[src/rtl/rom_reader.sv]
// Command-driven ROM read initiator: issues `len` consecutive addresses with a
// bounded number in flight and forwards returned words as a stream with last/done.
module rom_reader #(
    parameter int W_DATA  = 13,
    parameter int W_ADDR  = 12,
    parameter int MAX_OUT = 4
) (
    input  logic                     clk,
    input  logic                     rst,
    input  logic                     cmd_valid,
    output logic                     cmd_ready,
    input  logic [W_ADDR-1:0]        cmd_base,
    input  logic [W_ADDR:0]          cmd_len,
    output logic                     addr1_valid,
    input  logic                     addr1_ready,
    output logic [W_ADDR-1:0]        addr1_data,
    input  logic                     data1_valid,
    output logic                     data1_ready,
    input  logic signed [W_DATA-1:0] data1,
    output logic                     dout_valid,
    input  logic                     dout_ready,
    output logic signed [W_DATA-1:0] dout_data,
    output logic                     dout_last,
    output logic                     done
);
    localparam int              W_OUT   = $clog2(MAX_OUT + 1);
    localparam logic [W_OUT-1:0] OUT_MAX = W_OUT'(MAX_OUT);
    localparam logic [W_ADDR:0]  CNT_ONE = (W_ADDR + 1)'(1);

    typedef enum logic [1:0] {S_IDLE, S_ISSUE, S_DRAIN} state_t;

    state_t              r_state;
    logic [W_ADDR:0]     r_len;
    logic [W_ADDR:0]     r_issue_cnt;
    logic [W_ADDR:0]     r_recv_cnt;
    logic [W_ADDR-1:0]   r_addr_ptr;
    logic [W_OUT-1:0]    r_outstanding;
    logic                r_done;

    logic w_busy;
    logic w_cmd_hs;
    logic w_addr_hs;
    logic w_data_hs;
    logic w_last;

    // Returned words only flow while a command is active, so outstanding never underflows.
    assign w_busy      = (r_state != S_IDLE);
    assign cmd_ready   = !w_busy;
    assign addr1_valid = (r_state == S_ISSUE) && (r_outstanding < OUT_MAX);
    assign addr1_data  = r_addr_ptr;
    assign dout_valid  = data1_valid & w_busy;
    assign dout_data   = data1;
    assign data1_ready = dout_ready & w_busy;
    assign w_last      = (r_recv_cnt == (r_len - CNT_ONE));
    assign dout_last   = dout_valid & w_last;
    assign done        = r_done;

    assign w_cmd_hs  = cmd_valid & cmd_ready;
    assign w_addr_hs = addr1_valid & addr1_ready;
    assign w_data_hs = dout_valid & dout_ready;

    always_ff @(posedge clk) begin
        if (rst) begin
            r_state       <= S_IDLE;
            r_len         <= '0;
            r_issue_cnt   <= '0;
            r_recv_cnt    <= '0;
            r_addr_ptr    <= '0;
            r_outstanding <= '0;
            r_done        <= 1'b0;
        end else begin
            r_done <= 1'b0;

            if (w_addr_hs && !w_data_hs) begin
                r_outstanding <= r_outstanding + 1'b1;
            end else if (!w_addr_hs && w_data_hs) begin
                r_outstanding <= r_outstanding - 1'b1;
            end

            if (w_addr_hs) begin
                r_addr_ptr  <= r_addr_ptr + 1'b1;
                r_issue_cnt <= r_issue_cnt + CNT_ONE;
            end
            if (w_data_hs) begin
                r_recv_cnt <= r_recv_cnt + CNT_ONE;
            end

            case (r_state)
                S_IDLE: begin
                    if (w_cmd_hs) begin
                        r_len         <= cmd_len;
                        r_addr_ptr    <= cmd_base;
                        r_issue_cnt   <= '0;
                        r_recv_cnt    <= '0;
                        r_outstanding <= '0;
                        if (cmd_len == '0) begin
                            r_done <= 1'b1;
                        end else begin
                            r_state <= S_ISSUE;
                        end
                    end
                end
                S_ISSUE: begin
                    if (w_addr_hs && ((r_issue_cnt + CNT_ONE) == r_len)) begin
                        r_state <= S_DRAIN;
                    end
                end
                S_DRAIN: begin
                end
                default: begin
                    r_state <= S_IDLE;
                end
            endcase

            // The last word can only be delivered after every address has been issued.
            if (w_data_hs && w_last) begin
                r_state <= S_IDLE;
                r_done  <= 1'b1;
            end
        end
    end
endmodule

[config.mk]
export PLATFORM = ihp-sg13g2
export DESIGN_NAME = rom_reader
export DESIGN_NICKNAME = d
export VERILOG_FILES = /design/src/rtl/rom_reader.sv
export SDC_FILE = /design/constraint.sdc
export NUM_CORES = 1
export LEC_CHECK = 0
export ABC_AREA = 1
export BUFFER_PORTS_ARGS = -buffer_cell sg13g2_buf_2
export CAP_MARGIN = 20
export CELL_PAD_IN_SITES_DETAIL_PLACEMENT = 1
export CELL_PAD_IN_SITES_GLOBAL_PLACEMENT = 1
export CORE_MARGIN = 20
export CORE_UTILIZATION = 39
export DETAILED_ROUTE_END_ITERATION = 10
export PLACE_DENSITY = 0.81
export SETUP_SLACK_MARGIN = 0.05
export SLEW_MARGIN = 30
export SYNTH_ARGS = -nofsm -noshare
export SYNTH_HDL_FRONTEND = slang
export SYNTH_SLANG_ARGS = --single-unit
[constraint.sdc]
create_clock -name clk -period 1.57 [get_ports clk]
set_clock_uncertainty 0.2 [all_clocks]
set_input_delay 0.157 -clock clk [delete_from_list [all_inputs] [get_ports clk]]
set_output_delay 0.157 -clock clk [all_outputs]
set_load 0.05 [all_outputs]
## Word-level counts from Yosys, hierarchy flattened

Index checks and enable logic that the tools add are counted.

- Bits of input ports: 44
- Bits in registers: 57
- Output and inout port bits: 31
- Word-level logic and storage cells: 63

- Bitwise operators: 7
- $lt $le $gt $ge: 1
- Add/sub/neg operators: 6
- Mux-type cells: 21
- Reductions and logical operators: 14
- Equal/unequal tests: 7

Operator list:

| cell | count |
|---|---|
| two-way mux 13 bit | 6 |
| two-way mux 12 bit | 3 |
| adder 13 x 1 -> 13 bit (second input constant) | 2 |
| == test 13 bit | 2 |
| zero test 13 bit | 1 |
| subtractor 13 x 1 -> 13 bit (second input constant) | 1 |
| adder 12 x 1 -> 12 bit (second input constant) | 1 |
| two-way mux 3 bit | 4 |
| bitwise AND 1 bit | 6 |
| two-way mux 2 bit | 3 |
| one-hot mux 2 bit (3 select lines) | 1 |
| logical AND 1 bit | 5 |
| two-way mux 1 bit | 4 |
| != test 2 bit (second input constant) | 2 |
| AND reduction 4 bit | 1 |
| adder 3 x 1 -> 3 bit (second input constant) | 1 |
| zero test 1 bit | 3 |
| < comparator 3 bit (second input constant) | 1 |
| subtractor 3 x 1 -> 3 bit (second input constant) | 1 |
| == test 2 x 1 -> 1 bit (second input constant) | 1 |
| == test 2 bit (second input constant) | 1 |
| zero test 2 bit | 1 |
| != test 2 x 1 -> 1 bit (second input constant) | 1 |
| AND reduction 2 bit | 1 |
| other kinds (3) | 3 |

## Logic depth before layout (Yosys ltp)

- Depth after elaboration: 9
- Depth in mapped cells: 18
- Mapped depth without buffers: 17

## Least setup slack after synthesis

Ideal clock, no wire load.

- Path type: register to output
- Start: register r_state[1]
- End: output dout_last
- Buffers on the path: 0
- Stages on the path, launching flop included: 12
- Setup slack: -0.439 ns
- Required time: 1.213 ns
- Data arrival time: 1.652 ns
- Cells stage by stage: dfrbpq_1 -> nor2_2 -> nor2b_2 -> nand2_1 -> nor2_1 -> nand2_1 -> nor2_1 -> nand2_1 -> nor3_1 -> nand3_1 -> nand2b_1 -> nor3_1

- Cells in the longest elaborated chain, start to end: 3

Ends and longest elaborated chain:

| what | RTL line | text |
|---|---|---|
| from (decl) | 32 | `state_t r_state;` |
| from (signal assigned) | 64 | `r_state <= S_IDLE;` |
| from (signal assigned) | 99 | `r_state <= S_ISSUE;` |
| from (signal assigned) | 105 | `r_state <= S_DRAIN;` |
| nonzero test 2 bit | 47 | `assign w_busy = (r_state != S_IDLE);` |
| bitwise AND 1 bit | 51 | `assign dout_valid = data1_valid & w_busy;` |
| via dout_valid | 20 | `output logic dout_valid,` |
| bitwise AND 1 bit | 55 | `assign dout_last = dout_valid & w_last;` |
| to (decl) | 23 | `output logic dout_last,` |

The timed path passes the listed nets, and every way through them passes these cells.

## Final worst setup path

- Start: register r_len[0]
- End: output dout_last

- Cells in the longest elaborated chain, start to end: 3

Ends and longest elaborated chain:

| what | RTL line | text |
|---|---|---|
| from (decl) | 33 | `logic [W_ADDR:0] r_len;` |
| from (signal assigned) | 91 | `r_len <= cmd_len;` |
| subtractor 13 x 1 -> 13 bit | 54 | `assign w_last = (r_recv_cnt == (r_len - CNT_ONE));` |
| == test 13 bit | 54 |  |
| bitwise AND 1 bit | 55 |  |

No other way between the ends.

==> load_flow_metrics.sql <==
INSERT INTO impl_metrics (metric_group, metric, value, unit) VALUES
('clocking', 'clock_tree.htree_level_count', '4', ''),
('clocking', 'cts_max_path_buffers', '2', ''),
('route', 'via_per_inst', '5.41', ''),
('logic_synthesis', 'most_frequent_cells_after_synthesis', 'sg13g2_nand2_1 (71), sg13g2_dfrbpq_1 (57), sg13g2_a21oi_1 (45), sg13g2_o21ai_1 (41), sg13g2_inv_1 (40)', ''),
('place', 'numPlacedInstances', '631', ''),
('sta', 'final-max-slew-violation-count', '0', ''),
('sta', 'fin_hold_ws', '0.112', 'ns'),
('clocking', 'number_of_cts_inserted_buffers', '17', ''),
('worst_setup_path', 'crit_required', '1.21', 'ns'),
('sta', 'setup_viol', '20', ''),
('route', 'detailedRoute.firstIterationViolations', '236', ''),
('route', 'via_count', '4069', ''),
('route', 'detailroute.wirelength.metal3', '7430', 'um'),
('floorplan', 'die_w', '166', 'um'),
('cells_and_area', 'layout-drive-gt1-share', '27.8', '%'),
('floorplan', 'io_pins', '75', ''),
('sta', 'grt_setup_unrepaired', 'true', ''),
('sta', 'fin_crit', '2.17', 'ns'),
('route', 'post_drt_wl_per_cell', '26.0', 'um'),
('global_routing', 'grt_start_max_net_pins', '17', ''),
('outcome', 'run_status', 'finished with violations', ''),
('global_routing', 'grt_overflow_total', '0', ''),
('power_and_ir_drop', 'power_density', '426', 'nW/um2'),
('worst_hold_path', 'holdCritPathClass', 'input pin to flop', ''),
('route', 'routed_wl', '19600', 'um'),
('route', 'detail_route.wirelength.metal2', '11400', 'um'),
('sta', 'period_share', '138', '%'),
('logic_synthesis', 'yosys_warnings', '1', ''),
('sta', 'number_of_max_fanout_violations_in_the_final_report', '1', ''),
('logic_synthesis', 'cell_with_the_most_instances_after_synthesis', 'sg13g2_nand2_1', ''),
('cells_and_area', 'num-fill-cells', '1079', ''),
('route', 'routed-wl-metal4', '763', 'um'),
('route', 'drt_pre_antenna_iters', '4', ''),
('global_routing', 'groute.usage.overall', '9.42', '%'),
('worst_setup_path', 'ff2ff_setup_slack', '-0.46', 'ns'),
('logic_synthesis', 'synth.area.top_cells', 'sg13g2_dfrbpq_1 (45%), sg13g2_nand2_1 (8.3%), sg13g2_a21oi_1 (6.6%), sg13g2_o21ai_1 (6.0%), sg13g2_xnor2_1 (5.8%)', ''),
('worst_setup_path', 'worst_path_largest_cell_delay', '0.19', 'ns'),
('worst_setup_path', 'crit_path_start_kind', 'flop', ''),
('worst_setup_path', 'timing.critical_path.fanout_max', '3', ''),
('outcome', 'violations_in_the_final_reports', 'max-fanout violations, negative setup slack', ''),
('global_routing', 'vias_in_the_first_global_route', '4243', ''),
('global_routing', 'grt_pass1_wl', '29800', 'um'),
('logic_synthesis', 'synthDominantAreaCellType', 'sg13g2_dfrbpq_1', ''),
('logic_synthesis', 'synth-seq-area-share', '45.0', '%'),
('place', 'port-buffer-count', '48', ''),
('worst_setup_path', 'critical_path.startpoint', 'r_len[0]', ''),
('worst_setup_path', 'crit_path_frequent_cell', 'sg13g2_nor3_2', ''),
('cells_and_area', 'instances_no_fill', '752', ''),
('sta', 'transition_time_of_the_tightest_slew_check_pin', '0.269', 'ns'),
('route', 'drc', '0', ''),
('logic_synthesis', 'netlist_area', '6210', 'um2'),
('clocking', 'ctsRootBufferMaster', 'sg13g2_buf_4', ''),
('cells_and_area', 'final_net_count', '783', ''),
('sta', 'peak_clock_frequency_supported_by_timing', '460', 'MHz'),
('worst_setup_path', 'arrival_time_at_the_worst_endpoint', '1.82', 'ns'),
('logic_synthesis', 'synth_ff_type', 'sg13g2_dfrbpq_1', ''),
('clocking', 'clk_latency', '0.33', 'ns'),
('floorplan', 'die-area', '27600', 'um2'),
('worst_setup_path', 'worstSetupPathType', 'flop to output port', ''),
('logic_synthesis', 'synth-seq-cells', '57', ''),
('floorplan', 'row_cnt', '32', ''),
('worst_setup_path', 'worstSetupEndpoint', 'dout_last', ''),
('global_routing', 'antenna_found_initial', '0', ''),
('logic_synthesis', 'synth.distinct_cells', '27', ''),
('cells_and_area', 'areaGrowthSynthToFinish', '55.7', '%'),
('floorplan', 'initial_core_utilization', '40.8', '%'),
('sta', 'setup_ws', '-0.603', 'ns'),
('worst_setup_path', 'worst_r2r_startpoint', 'r_state[0]', ''),
('floorplan', 'fp.dieH', '166', 'um'),
('place', 'hpwlAfterDp', '11800', 'um'),
('worst_setup_path', 'crit_buf_inv', '4', '');
==> layer usage <==
metal	track usage [%]	up-vias
Metal4	0.617	0
Metal2	26.0	1928
Metal5	0	-
Metal1	-	2035
Metal3	12.8	106
==> timing repair <==
item                                    4_1_cts  5_1_grt
pin swaps                                    15       35
endpoints found under the setup margin       23       50
gates resized for setup                      26      104
endpoints found under the hold margin        28        0
setup buffers                                72       46
hold buffers                                 28        0
==> logic make-up after synthesis <==
family          after synthesis  synth area share [%]
flops                        57                  45.0
xor+xnor                     35                  8.18
simple gates                193                  26.6
other cells                   1                 0.117
buf+inv                      68                  7.13
compound gates               88                  13.0
==> cells in the final DEF (no fill, tap or decap) <==
cell / Yosys / routed
sg13g2_inv_2: 0 / 6
sg13g2_buf_2: 0 / 78
sg13g2_buf_8: 0 / 26
sg13g2_dfrbpq_1: 57 / 51
sg13g2_nor4_1: 2 / 2
sg13g2_nand2b_2: 1 / 2
sg13g2_o21ai_1: 41 / 41
sg13g2_nor3_1: 16 / 7
sg13g2_inv_4: 1 / 1
sg13g2_tiehi: 1 / 57
sg13g2_inv_1: 40 / 41
sg13g2_buf_4: 1 / 6
sg13g2_nand2b_1: 10 / 9
sg13g2_nor2_1: 33 / 21
sg13g2_dlygate4sd3_1: 0 / 28
sg13g2_nand2_1: 71 / 45
sg13g2_nand3_1: 25 / 25
sg13g2_nand2_2: 7 / 33
sg13g2_nor3_2: 3 / 12
sg13g2_inv_8: 1 / 1
sg13g2_dfrbpq_2: 0 / 6
sg13g2_nor2b_1: 5 / 5
sg13g2_a21oi_2: 1 / 11
sg13g2_buf_16: 0 / 2
sg13g2_a221oi_1: 1 / 1
sg13g2_xnor2_1: 25 / 25
sg13g2_xor2_1: 10 / 10
sg13g2_nor2b_2: 5 / 5
sg13g2_and2_2: 0 / 1
sg13g2_nand4_1: 7 / 7
sg13g2_a21oi_1: 45 / 35
sg13g2_nor2_2: 7 / 19
sg13g2_buf_1: 25 / 133
==> through the flow <==
stage	utilization (%)	TNS [ns]	power (mW)	area [um2]
after floorplan	-	-2.03	2.44	6630
final	63.5	-5.80	4.12	9670
after global placement	50.7	-1.67	2.57	7710
after CTS	60.9	-4.68	4.01	9260
after global routing	63.5	-8.25	4.26	9670
after detailed placement	50.7	-2.57	2.60	7710
==> where the power goes <==
group,total (mW),internal (mW),switching [mW]
clock,1.33,0.837,0.494
combinational,0.692,0.298,0.393
sequential,2.10,2.06,0.0386
total,4.12,3.19,0.926
==> worst register-to-register path: cells and delay by family (launching register included) <==
family	cells	stage delay [ns]
and+or+nand+nor	8	0.97
buffers and inverters	5	0.31
DFF	1	0.21
xor gates and xnor gates	1	0.15
AOI/OAI and AO/OA	1	0.07
==> worst min path at each step <==
| stage | endpoint | depth (start not counted) | from |
|---|---|---|---|
| after floorplan | done | 1 | rst |
| after global placement | r_recv_cnt[2] | 2 | r_recv_cnt[2] |
| after detailed placement | r_recv_cnt[10] | 2 | r_recv_cnt[10] |
| after CTS | r_outstanding[2] | 6 | dout_ready |
| after global routing | r_issue_cnt[0] | 6 | addr1_ready |
| final | r_issue_cnt[0] | 6 | addr1_ready |
==> state kept, by name, indices dropped and copies added, names as in the netlist <==
name and cells:
r_issue_cnt 13, r_len 13, r_recv_cnt 13, addr1_data 12
r_outstanding 3, r_state 2, done 1
==> final cells by class <==
cell class	count	area, um2	share of cell area, %
clock buffers	25	450	4.66
clock inverters	7	38.1	0.394
flip-flops and latches	57	2800	29.0
multi-input cells	316	3230	33.4
repair buffers	248	2470	25.6
inverters	42	258	2.67
tie cells	57	414	4.28
Power figures use the tool's default switching activity.
